### config.mk
export PLATFORM = ihp-sg13g2
export DESIGN_NAME = seven_seg_4d_decoder
export DESIGN_NICKNAME = d
export VERILOG_FILES = /design/src/rtl/seven_seg_pkg.sv /design/src/rtl/seven_seg_4d_decoder_lookup.sv /design/src/rtl/seven_seg_4d_decoder.sv
export SDC_FILE = /design/constraint.sdc
export NUM_CORES = 1
export LEC_CHECK = 0
export ABC_AREA = 0
export ABC_CLOCK_PERIOD_IN_PS = 3950
export BUFFER_PORTS_ARGS = -buffer_cell sg13g2_buf_4
export CORE_ASPECT_RATIO = 2
export CORE_MARGIN = 20
export CORE_UTILIZATION = 35
export DETAILED_ROUTE_END_ITERATION = 12
export PLACE_DENSITY = 0.57
export SKIP_LAST_GASP = 1
export SYNTH_ARGS = -nofsm -noshare
export SYNTH_HDL_FRONTEND = slang
export SYNTH_HIERARCHICAL = 1
export SYNTH_SLANG_ARGS = --single-unit
### constraint.sdc
create_clock -name clk -period 3.95 [get_ports clk]
set_clock_uncertainty 0.1 [all_clocks]
set_input_delay 1.185 -clock clk [delete_from_list [all_inputs] [get_ports clk]]
set_output_delay 1.185 -clock clk [all_outputs]
set_load 0.02 [all_outputs]
### src/rtl/seven_seg_pkg.sv
// Shared constants and the hex segment table for the 4-digit
// seven-segment decoder.
package seven_seg_pkg;

    localparam int DIGITS = 4;
    localparam int A_W    = 4;
    localparam int K_W    = 7;
    localparam int NIB_W  = 4;
    localparam int IDX_W  = 2;
    localparam int DATA_W = DIGITS * NIB_W;

    // Segment pattern for a hex digit; bit 6 is seg a, bit 0 is seg g.
    function automatic logic [K_W-1:0] seg_of(input logic [NIB_W-1:0] n);
        logic [K_W-1:0] s;
        case (n)
            4'h0:    s = 7'b1111110;
            4'h1:    s = 7'b0110000;
            4'h2:    s = 7'b1101101;
            4'h3:    s = 7'b1111001;
            4'h4:    s = 7'b0110011;
            4'h5:    s = 7'b1011011;
            4'h6:    s = 7'b1011111;
            4'h7:    s = 7'b1110000;
            4'h8:    s = 7'b1111111;
            4'h9:    s = 7'b1111011;
            4'hA:    s = 7'b1110111;
            4'hB:    s = 7'b0011111;
            4'hC:    s = 7'b1001110;
            4'hD:    s = 7'b0111101;
            4'hE:    s = 7'b1001111;
            default: s = 7'b1000111;
        endcase
        return s;
    endfunction

endpackage

### src/rtl/seven_seg_4d_decoder_lookup.sv
// Inverse segment lookup: maps a segment pattern back to its hex
// nibble, flagging patterns that are not in the table.
module seven_seg_lookup
    import seven_seg_pkg::*;
(
    input  logic [K_W-1:0]   k,
    output logic [NIB_W-1:0] nibble,
    output logic             hit
);

    // Search the table; an unknown pattern yields nibble 0 with no hit.
    always_comb begin
        nibble = '0;
        hit    = 1'b0;
        for (int i = 0; i < 16; i++) begin
            if (k == seg_of(NIB_W'(i))) begin
                nibble = NIB_W'(i);
                hit    = 1'b1;
            end
        end
    end

endmodule

### src/rtl/seven_seg_4d_decoder.sv
// Recovers 4-digit hex frames from a multiplexed seven-segment
// display bus, with debounce, frame assembly and stale-frame timeout.
module seven_seg_4d_decoder
    import seven_seg_pkg::*;
#(
    parameter int unsigned STABLE_CYCLES  = 1,
    parameter int unsigned TIMEOUT_CYCLES = 1024
) (
    input  logic              clk,
    input  logic              rst,
    input  logic [A_W-1:0]    a,
    input  logic [K_W-1:0]    k,
    output logic [DATA_W-1:0] data,
    output logic              valid,
    output logic              err
);

    localparam logic [8:0]  STABLE_N  = 9'(STABLE_CYCLES);
    localparam logic [15:0] TIMEOUT_N = 16'(TIMEOUT_CYCLES);

    logic [A_W-1:0]    a_q;
    logic [K_W-1:0]    k_q;
    logic [A_W-1:0]    a_p;
    logic [K_W-1:0]    k_p;
    logic [7:0]        stab_q;
    logic [7:0]        stab_n;
    logic              done_q;
    logic              done_n;
    logic [DIGITS-1:0] mask_q;
    logic [DIGITS-1:0] mask_n;
    logic [DATA_W-1:0] nib_q;
    logic [DATA_W-1:0] nib_n;
    logic              ferr_q;
    logic              ferr_n;
    logic [15:0]       tcnt_q;
    logic [15:0]       tcnt_n;

    logic              one_hot;
    logic              multi;
    logic              same;
    logic [8:0]        cnt_eff;
    logic              done_eff;
    logic              accept;
    logic              publish;
    logic              timeout_hit;
    logic [IDX_W-1:0]  idx;
    logic [NIB_W-1:0]  dec_nib;
    logic              dec_hit;

    seven_seg_lookup u_lookup (
        .k      (k_q),
        .nibble (dec_nib),
        .hit    (dec_hit)
    );

    // Register the raw bus once, and keep the previous sample for
    // change detection.
    always_ff @(posedge clk) begin
        if (rst) begin
            a_q <= '0;
            k_q <= '0;
            a_p <= '0;
            k_p <= '0;
        end else begin
            a_q <= a;
            k_q <= k;
            a_p <= a_q;
            k_p <= k_q;
        end
    end

    // Classify the registered sample and decide on acceptance.
    always_comb begin
        one_hot  = (a_q != '0) && ((a_q & (a_q - 1'b1)) == '0);
        multi    = (a_q != '0) && !one_hot;
        same     = ({a_q, k_q} == {a_p, k_p});
        cnt_eff  = same ? ({1'b0, stab_q} + 9'd1) : 9'd1;
        stab_n   = cnt_eff[8] ? 8'hFF : cnt_eff[7:0];
        done_eff = same && done_q;
        accept   = one_hot && !done_eff && (cnt_eff >= STABLE_N);
        done_n   = done_eff || accept;
    end

    // Digit index of the one-hot select.
    always_comb begin
        idx = '0;
        for (int i = 0; i < DIGITS; i++) begin
            if (a_q[i]) idx = IDX_W'(i);
        end
    end

    // Timeout counter saturates and resets on every acceptance.
    always_comb begin
        publish     = (mask_q == '1);
        timeout_hit = 1'b0;
        tcnt_n      = tcnt_q;
        if (accept) begin
            tcnt_n = '0;
        end else if (tcnt_q != TIMEOUT_N) begin
            tcnt_n = tcnt_q + 16'd1;
            if (tcnt_n == TIMEOUT_N) timeout_hit = 1'b1;
        end
    end

    // Frame assembly: clear on publish or timeout, then merge this
    // cycle's contribution so it lands in the next frame.
    always_comb begin
        mask_n = mask_q;
        nib_n  = nib_q;
        ferr_n = ferr_q;
        if (publish || timeout_hit) begin
            mask_n = '0;
            nib_n  = '0;
            ferr_n = 1'b0;
        end
        if (accept) begin
            mask_n[idx] = 1'b1;
            nib_n[{idx, 2'b00} +: NIB_W] = dec_hit ? dec_nib : '0;
            if (!dec_hit) ferr_n = 1'b1;
        end
        if (multi) ferr_n = 1'b1;
    end

    // Stability, frame and timeout state.
    always_ff @(posedge clk) begin
        if (rst) begin
            stab_q <= '0;
            done_q <= 1'b0;
            mask_q <= '0;
            nib_q  <= '0;
            ferr_q <= 1'b0;
            tcnt_q <= '0;
        end else begin
            stab_q <= stab_n;
            done_q <= done_n;
            mask_q <= mask_n;
            nib_q  <= nib_n;
            ferr_q <= ferr_n;
            tcnt_q <= tcnt_n;
        end
    end

    // Publish a completed frame with a one-cycle valid pulse.
    always_ff @(posedge clk) begin
        if (rst) begin
            data  <= '0;
            err   <= 1'b0;
            valid <= 1'b0;
        end else begin
            valid <= publish;
            if (publish) begin
                data <= nib_q;
                err  <= ferr_q;
            end
        end
    end

endmodule

==> impl_metrics.yaml, run 1 <==
routing:
  drc: 0
  vias: 2845
  wirelength_microns: 11200
  post_drt_wl_per_cell_microns: 21.4
  vias_per_cell: 5.46
  firstDrtPassIters: 4
  ant_nets: 0
  drtIter0Drc: 207
setup_path:
  reg2reg_depth: 7
  crit_path_start: "k_q[1]"
  rrSetupSlack_ps: 1830
  cp.arrival_ps: 2190
  setup.worst_path.end_class: "flip-flop"
  slowest_stage: "a221oi_1"
  path_cells: "xnor2_1, nand4_1, or3_1, a221oi_1, buf_1, nor4_1, a21o_1"
  crit_fanout: 8
  r2r_start: "k_q[1]"
  required_ps: 4030
  slowest_delay_ps: 480
  reg2reg_to: "nib_q[14]"
  start_kind: "flip-flop"
  crit_type: "flip-flop to flip-flop"
  endpoint: "nib_q[14]"
placement:
  place_area_sq_mm: 0.00789
  portBuffers: 30
  place_congestion: 0.484
  dp_cells: 502
  hpwl_microns: 8760
die:
  fp-row-count: 52
  die-area_sq_mm: 0.0337
  die_w_microns: 140
  io_pins: 31
  die_h_microns: 240
  n_tap_cell: 0
  initial_core_util: 0.357
  core_sq_mm: 0.0196
global_route:
  grt_overflow_total: 0
  antenna_found_initial: 0
  grt_use_metal2: 0.150
  top_usage_layer: "Metal2"
  grt_pass1_vias: 2871
  grt_pass1_wl_microns: 18600
  grtUsagemetal3: 0.0624
  metal4_usage: 0
  grt_usage: 0.0504
  grt_max_degree: 17
cells_and_area:
  fin_util: 0.441
  syn_to_final_growth_pct: 23.3
  final_cell_mix: "dfrbpq_1, tiehi, nand2_1, nor2_1, buf_4"
  fin_nets: 534
  diodes: 0
  drive_gt1_frac: 0.111
  postLayoutCellArea_sq_mm: 0.00865
  finalNonFillerCells: 521
clock_tree:
  cts_setup_buffers: 0
  cts_root_buffer: "buf_8"
  path_clk_slew_ps: 30
  cts_sinks: 78
  ctsHtreeMaxLevel: 4
  clock_latency_ps: 300
  tritoncts: "done"
  ctsResizeCount: 0
  cts_buffers: 17
  cts_buffer_depth: 2
  cts_hold_buf: 0
sta:
  fmaxAchievable_mhz: 472
  relSlewSlack: 0.778
  finalCritPeriodShare: 0.536
  drv_slew: 0
  timing_hold_violations_final: 0
  setup_tns_ps: 0
  setup_viol: 0
  fin_hold_ws_ps: 193
  rsz0062_at_grt: "no"
  drv_fanout: 1
  worst_slew_pin_slew_ps: 556
  fin_crit_ps: 2120
synthesis:
  synth_cell_types: 36
  syn-cell-area_sq_mm: 0.00701
  synth_cells: 392
  yosys.area_share.simple: 0.244
  synth_compound_area_frac: 0.0944
  ys_seq_area_frac: 0.545
  yosysWarnings: 4
  yosys_register_bits: 78
  synth_comb_area_leader: "simple AND/OR/NAND/NOR gates"
  syn_avg_cell_area_sq_um: 17.9
  yosys.area_share.xor_xnor: 0.0579
  synthMuxAreaShare: 0.00259
run_status:
  status: "finished with violations"
  violations: "max-fanout violations"
worst_hold_path:
  hold_path_depth: 1
  hp-class: "flip-flop to flip-flop"
power_and_ir_drop:
  power_density_mw_per_mm2: 234
  ir_worst_vdd_v: 0.00189
  leakage_uw: 0.726
run:
  cap_viol_max_count: 0
## how the worst min path moves through the flow
stage	startpoint	end
final	k_q[2]	k_p[2]
after global routing	k_q[2]	k_p[2]
after CTS	nib_q[4]	data[4]
after detailed placement	k_q[2]	k_p[2]
after global placement	nib_q[4]	data[4]
after floorplan	ferr_q	err
## area by class of cell
type	count	area (sq um)
Clock buffer	17	749
Clock inverter	2	10.9
Fill cell	1213	11000
Inverter	18	98.0
Multi-Input combinational cell	275	2800
Sequential cell	78	3820
Tie cell	78	566
Timing Repair Buffer	53	602
## worst max-delay path, delay by kind of cell (launching register included)
family                 cells  cell delay, ps
AND/OR/NAND/NOR            3             620
buffers and inverters      1             280
flip-flops                 1             230
AO/OA/AOI/OAI              2             600
XOR/XNOR                   1             160
## state kept, by name, summed over array words and instances (netlist names), 4 cells and up
signal / flops
data: 16
nib_q: 16
a_p: 4
mask_q: 4
tcnt_q: 16
k_p: 7
a_q: 4
k_q: 7
## through the flow
stage          setup slack [ps]  power [uW]
2_1_floorplan              2160        1160
3_3_place_gp               1810        1170
3_5_place_dp               1770        1170
4_1_cts                    1830        2040
5_1_grt                    1670        2090
6_report                   1830        2020
## report_power, final
group / internal, uW / switching, uW
clock network: 607 / 252
logic: 27.4 / 40.3
registers: 1090 / 10.1
## cell families after synthesis
logic type             Yosys count
AO/OA/AOI/OAI                   61
XOR/XNOR                        28
buffers and inverters           38
flip-flops                      78
multiplexers                     1
other                            1
AND/OR/NAND/NOR                185
## metal layers
metal	vias to the layer above	wire length (microns)
Metal3	54	3910
Metal5	-	0
Metal2	1219	6970
Metal4	0	274
Metal1	1572	-
## cells in the mapped netlist
| cell | count | area (sq um) |
|---|---|---|
| or4_1 | 3 | 43.5 |
| nand3b_1 | 3 | 38.1 |
| nor2_1 | 31 | 225 |
| mux2_1 | 1 | 18.1 |
| nand4_1 | 8 | 87.1 |
| xor2_1 | 12 | 174 |
| nor2b_2 | 1 | 12.7 |
| buf_16 | 2 | 90.7 |
| nand3_1 | 10 | 90.7 |
| and2_1 | 12 | 109 |
| and4_1 | 2 | 29.0 |
| nand2_1 | 48 | 348 |
| a221oi_1 | 4 | 58.1 |
| inv_1 | 18 | 98.0 |
| nand2_2 | 1 | 10.9 |
| dfrbpq_1 | 78 | 3820 |
| nor3_2 | 1 | 16.3 |
| buf_2 | 2 | 18.1 |
| and3_1 | 4 | 50.8 |
| nor4_2 | 4 | 87.1 |
| or2_1 | 2 | 18.1 |
| a21oi_1 | 24 | 218 |
| or3_1 | 2 | 25.4 |
| tiehi | 1 | 7.26 |
| o21ai_1 | 8 | 72.6 |
| a21o_1 | 23 | 292 |
| buf_1 | 11 | 79.8 |
| nor2b_1 | 28 | 254 |
| buf_8 | 3 | 70.8 |
| a22oi_1 | 2 | 21.7 |
| nor2_2 | 3 | 32.7 |
| nor3_1 | 6 | 54.4 |
| nor4_1 | 15 | 163 |
| xnor2_1 | 16 | 232 |
| buf_4 | 2 | 29.0 |
| and4_2 | 1 | 16.3 |
Power figures use the tool's default switching activity.
==> inputs of run 2 (changes only) <==
--- a/config.mk
+++ b/config.mk
@@ -5,14 +5,14 @@
 export SDC_FILE = /design/constraint.sdc
 export NUM_CORES = 1
 export LEC_CHECK = 0
-export ABC_AREA = 0
-export ABC_CLOCK_PERIOD_IN_PS = 3950
+export ABC_AREA = 1
+export ABC_CLOCK_PERIOD_IN_PS = 1700
 export BUFFER_PORTS_ARGS = -buffer_cell sg13g2_buf_4
 export CORE_ASPECT_RATIO = 2
 export CORE_MARGIN = 20
 export CORE_UTILIZATION = 35
 export DETAILED_ROUTE_END_ITERATION = 12
-export PLACE_DENSITY = 0.57
+export PLACE_DENSITY = 0.59
 export SKIP_LAST_GASP = 1
 export SYNTH_ARGS = -nofsm -noshare
 export SYNTH_HDL_FRONTEND = slang
==> constraint.sdc (replaced) <==
create_clock -name clk -period 1.7 [get_ports clk]
set_clock_uncertainty 0.1 [all_clocks]
set_input_delay 0.51 -clock clk [delete_from_list [all_inputs] [get_ports clk]]
set_output_delay 0.51 -clock clk [all_outputs]
set_load 0.02 [all_outputs]
==> run 2 against run 1 <==
Net effect: the run still ends with max-fanout violations unresolved; worst hold slack got worse by 7.4 ps; setup slack got worse by 1800 ps; critical path depth increased by 4; cell area increased by 2.9%; non-clock buffer count increased by 29; sequential share of layout area decreased by 1.1 points; synthesized area decreased by 2.5%; clock power increased by 130%; clock-buffer cell count unchanged; die area decreased by 1.9%; power increased by 130%; critical path type unchanged; critical endpoint is now mask_q[1]; largest cell class unchanged; largest power group unchanged.
==> impl_metrics.yaml, run 2 <==
run_status:
  status: "finished with violations"
  violations: "max-fanout violations"
cells_and_area:
  reg_top3: "data x16, nib_q x16, tcnt_q x16"
  finalNonFillerCells: 594
  postLayoutCellArea_sq_mm: 0.00890
  fin_util: 0.469
  syn_to_final_growth_pct: 30.1
  final_common_cell: "tiehi"
  nFillCells: 1161
  drive_gt1_frac: 0.160
  final_cell_mix: "tiehi, dfrbpq_1, inv_1, nand2_1, buf_1"
  diodes: 0
  fin_nets: 607
power_and_ir_drop:
  p_seq_frac: 0.541
  power_density_mw_per_mm2: 533
  internal-power_uw: 4030
  clockPowerShare: 0.422
  p_sw_frac: 0.151
  leakage_uw: 0.672
  p_total_uw: 4750
  switchingPower_uw: 718
  ir_worst_vdd_v: 0.00617
  p_comb_frac: 0.037
setup_path:
  start_kind: "flip-flop"
  cp.arrival_ps: 1730
  setup.worst_path.end_class: "flip-flop"
  crit_type: "flip-flop to flip-flop"
  required_ps: 1770
  crit_fanout: 6
sta:
  drv_fanout: 1
  fin_crit_ps: 1660
  relSlewSlack: 0.887
  timing_hold_violations_final: 0
  finalCritPeriodShare: 0.977
  worst_slew_pin_slew_ps: 283
  fmaxAchievable_mhz: 602
  setup_viol: 0
  rsz0062_at_grt: "yes"
  drv_slew: 0
clock_tree:
  cts_sinks: 78
  path_clk_slew_ps: 30
  cts_hold_buf: 0
  ctsHtreeMaxLevel: 4
  tritoncts: "done"
  clock_latency_ps: 300
  cts_buffer_depth: 2
  cts_root_buffer: "buf_8"
  cts_buffers: 17
routing:
  wl_metal3_microns: 4060
  drtIter0Drc: 151
  vias: 3062
  metal2Wirelength_microns: 6570
  firstDrtPassIters: 4
  dr_wl_metal4_microns: 273
  vias_per_cell: 5.15
  wirelength_microns: 10900
  post_drt_wl_per_cell_microns: 18.4
  ant_nets: 0
  drc: 0
synthesis:
  synth_most_common_cell: "dfrbpq_1"
  ys_seq_area_frac: 0.558
  yosys.area.top_type_share: 0.558
  syn-cell-area_sq_mm: 0.00684
  yosys-top-cells-count: "dfrbpq_1, nand2_1, inv_1, nor2_1, a21oi_1"
  synth_cell_types: 27
  synth_top_cells_by_area: "dfrbpq_1, nand2_1, a21oi_1"
  synth_flop_cell: "dfrbpq_1"
  synth_cells: 432
  yosysWarnings: 4
  syn_avg_cell_area_sq_um: 15.8
  synth_top_area_cell: "dfrbpq_1"
  yosys_register_bits: 78
die:
  fp-row-count: 51
  die-area_sq_mm: 0.0330
  die_h_microns: 238
  core_sq_mm: 0.0190
  io_pins: 31
  n_tap_cell: 0
  die_w_microns: 139
  initial_core_util: 0.361
global_route:
  grt_usage: 0.0481
  grt_pass1_wl_microns: 17900
  antenna_found_initial: 0
  grt_overflow_total: 0
  grt_pass1_vias: 3003
  grt_max_degree: 17
placement:
  hpwl_microns: 8510
  portBuffers: 30
  dp_cells: 566
  place_congestion: 0.481
  place_area_sq_mm: 0.00799
run:
  cap_viol_max_count: 0
worst_hold_path:
  hp-class: "flip-flop to flip-flop"
[run 2: critical path, cell delays in order, from the launching register on]
cell and delay (ps):
dfrbpq_2 190, nand2_2 50, nor2_2 60, nand3_1 140, nor4_2 180, nand4_1 220, nand2_1 90, nor2b_2 120
nand2_2 140, buf_1 120, nand3_1 40, a21oi_1 80
[run 2: layout make-up]
type                    instances  area, sq um  share of cell area
clock buffers                  17          749              0.0842
clock inverters                 2         10.9             0.00122
inverters                      57          328              0.0369
multi-input cells             280         2560               0.288
flip-flops and latches         78         3830               0.430
tie cells                      78          566              0.0636
repair buffers                 82          853              0.0958
[run 2: metal layers]
layer | track usage | up-vias | share of wire
Metal5 | 0 | - | 0
Metal4 | 0 | 0 | 0.025
Metal3 | 0.0645 | 68 | 0.37
Metal2 | 0.136 | 1290 | 0.60
Metal1 | - | 1704 | -
[run 2: final timing paths]
path	from	slack [ps]	cells after the start	endpoint
worst max-delay path	tcnt_q[0]	40	11	mask_q[1]
worst min-delay path	data[8]	190	2	data[8]
worst min register to register	data[8]	190	2	data[8]
worst max register to register	tcnt_q[0]	40	11	mask_q[1]
[run 2: power by group through the flow]
stage / clock, uW / combinational, uW / sequential (uW)
finish: 2000 / 178 / 2570
global route: 2120 / 205 / 2570
global placement: 0 / 175 / 2580
detailed placement: 0 / 176 / 2590
CTS: 2050 / 176 / 2560
floorplan: 0 / 115 / 2590
[run 2: logic make-up (layout without fill, tap and decap cells)]
kind of cell	after synthesis	count (layout)	synth area share
simple gates	201	201	0.254
flops	78	78	0.558
compound gates	66	66	0.0875
other cells	1	78	0.00106
xor+xnor	13	13	0.0276
buf+inv	73	158	0.0716
[run 2: what timing repair did]
item / 4_1_cts / 5_1_grt
endpoints found under the setup margin: 8 / 19
pin swaps: 3 / 8
gates resized for setup: 2 / 18
setup buffers: 1 / 8
[run 2: stage by stage]
step | setup WS [ps] | setup TNS (ps) | hold WS (ps)
2_1_floorplan | 192 | 0 | 164
3_3_place_gp | 86.5 | 0 | 174
3_5_place_dp | -17.5 | -34.6 | 181
4_1_cts | 0.0261 | 0 | 190
5_1_grt | -73.6 | -680 | 204
6_report | 38.5 | 0 | 186
==> inputs of run 3 (changes only) <==
--- a/config.mk
+++ b/config.mk
@@ -11,9 +11,11 @@
 export CORE_ASPECT_RATIO = 2
 export CORE_MARGIN = 20
 export CORE_UTILIZATION = 35
+export CTS_BUF_LIST = sg13g2_buf_4 sg13g2_buf_8
 export DETAILED_ROUTE_END_ITERATION = 12
 export PLACE_DENSITY = 0.59
 export SKIP_LAST_GASP = 1
+export SLEW_MARGIN = 15
 export SYNTH_ARGS = -nofsm -noshare
 export SYNTH_HDL_FRONTEND = slang
 export SYNTH_HIERARCHICAL = 1
==> constraint.sdc (replaced) <==
create_clock -name clk -period 1.7 [get_ports clk]
set_clock_uncertainty 0.1 [all_clocks]
set_input_delay 0.34 -clock clk [delete_from_list [all_inputs] [get_ports clk]]
set_output_delay 0.34 -clock clk [all_outputs]
set_load 0.02 [all_outputs]
==> run 3 against run 2 <==
Net effect: the run still ends with max-fanout violations unresolved; power down 17%; sequential power about the same; die area is the same; clock power fell by 40%; register-to-register slack better by 20 ps; fmax increased by 1.0%; sequential share of layout area increased by 1.8 points; setup slack improved by 17 ps; critical path depth up 1; non-clock buffer count up 1; cell count up 0.17%; critical path type unchanged; largest cell class unchanged.
==> impl_metrics.yaml, run 3 (synthesized netlist as in run 2, its figures left out) <==
die:
  die_h_microns: 238
  initial_core_util: 0.361
  die-area_sq_mm: 0.0330
  die_w_microns: 139
  fp-row-count: 51
  io_pins: 31
  n_tap_cell: 0
  core_sq_mm: 0.0190
clock_tree:
  tritoncts: "done"
  cts_buffers: 17
  path_clk_slew_ps: 30
  cts_sinks: 78
  cts_root_buffer: "buf_8"
  cts_buffer_depth: 2
  ctsHtreeMaxLevel: 4
  cts_hold_buf: 0
  clock_latency_ps: 230
global_route:
  top_usage_layer: "Metal2"
  grt_pass1_wl_microns: 17900
  grt_use_metal2: 0.138
  antenna_found_initial: 0
  grtUsagemetal3: 0.0646
  grt_usage: 0.0484
  metal4_usage: 0
  grt_overflow_total: 0
  grt_max_degree: 17
  grt_pass1_vias: 3008
setup_path:
  slowest_stage: "dfrbpq_2"
  rrSetupSlack_ps: 60
  crit_fanout: 5
  required_ps: 1710
  cp.arrival_ps: 1650
  crit_type: "flip-flop to flip-flop"
  slowest_delay_ps: 190
  start_kind: "flip-flop"
  setup.worst_path.end_class: "flip-flop"
  path_cells: "nand2_2, nor2_2, nand3_1, buf_2, nor4_2, nand4_1, nand2_1, nor2b_2, nand2_2, buf_2, nand3_1, a21oi_1"
cells_and_area:
  postLayoutCellArea_sq_mm: 0.00853
  diodes: 0
  syn_to_final_growth_pct: 24.7
  final_cell_mix: "tiehi, dfrbpq_1, inv_1, nand2_1, buf_1"
  fin_util: 0.450
  drive_gt1_frac: 0.155
  regArea_sq_mm: 0.00383
  multi_input_area_sq_mm: 0.00254
  fin_nets: 608
  nFillCells: 1206
  final_common_cell: "tiehi"
  reg_top3: "data x16, nib_q x16, tcnt_q x16"
  finalNonFillerCells: 595
routing:
  drc: 0
  wl_metal3_microns: 3930
  vias_per_cell: 5.10
  vias: 3033
  wirelength_microns: 10900
  metal2Wirelength_microns: 6580
  ant_nets: 0
  drtIter0Drc: 148
  dr_wl_metal4_microns: 367
  post_drt_wl_per_cell_microns: 18.3
  firstDrtPassIters: 4
sta:
  drv_slew: 0
  rsz0062_at_grt: "yes"
  fin_crit_ps: 1640
  setup_viol: 0
  finalCritPeriodShare: 0.968
  fmaxAchievable_mhz: 608
  worst_slew_pin_slew_ps: 317
  drv_fanout: 1
  timing_hold_violations_final: 0
  setup_tns_ps: 0
  relSlewSlack: 0.873
  fin_hold_ws_ps: 157
placement:
  hpwl_microns: 8530
  place_area_sq_mm: 0.00801
  dp_cells: 568
  place_congestion: 0.485
  portBuffers: 30
power_and_ir_drop:
  ir_worst_vdd_v: 0.00463
  power_density_mw_per_mm2: 463
  leakage_uw: 0.679
run_status:
  status: "finished with violations"
  violations: "max-fanout violations"
worst_hold_path:
  hp-class: "input pin to flip-flop"
run:
  cap_viol_max_count: 0
==> run 3: through the flow <==
stage,setup slack (ps),power [uW]
6_report,55.1,3950
5_1_grt,-95.9,4080
4_1_cts,5.01,3990
3_5_place_dp,-24.0,2760
3_3_place_gp,62.7,2760
2_1_floorplan,192,2700
==> run 3: cell type report <==
type	instances	share of cell area
clock inverter	2	0.00128
tie	78	0.0664
multi-input combinational	280	0.298
inverter	57	0.0383
clock buffer	17	0.0470
sequential	78	0.449
timing repair buffer	83	0.100
==> run 3: path summary, 6_finish.rpt <==
check	from	to	cells past startpoint
setup / recovery	tcnt_q[1]	mask_q[1]	12
hold / removal	k[5]	k_q[5]	2
setup reg to reg	tcnt_q[1]	mask_q[1]	12
hold reg to reg	data[2]	data[2]	2
==> run 3: metal layers <==
metal	vias up	part of all wire
Metal5	-	0
Metal4	0	0.034
Metal3	61	0.36
Metal2	1264	0.60
Metal1	1708	-
==> run 3: what timing repair did <==
action / in CTS / in global routing
pin swaps: 1 / 4
resized for setup: 1 / 16
endpoints found under the setup margin: 8 / 20
setup buffers: 3 / 5
==> run 3: report_power, final <==
group | internal, uW | total (uW) | switching (uW)
registers | 2550 | 2560 | 18.0
logic | 70.6 | 181 | 111
clock network | 730 | 1210 | 476
==> run 3: critical path: cells and delay by family (launching register included) <==
family | cells | cell delay, ps
flip-flops | 1 | 190
buffers and inverters | 2 | 230
AO/OA/AOI/OAI | 1 | 70
AND/OR/NAND/NOR | 9 | 940
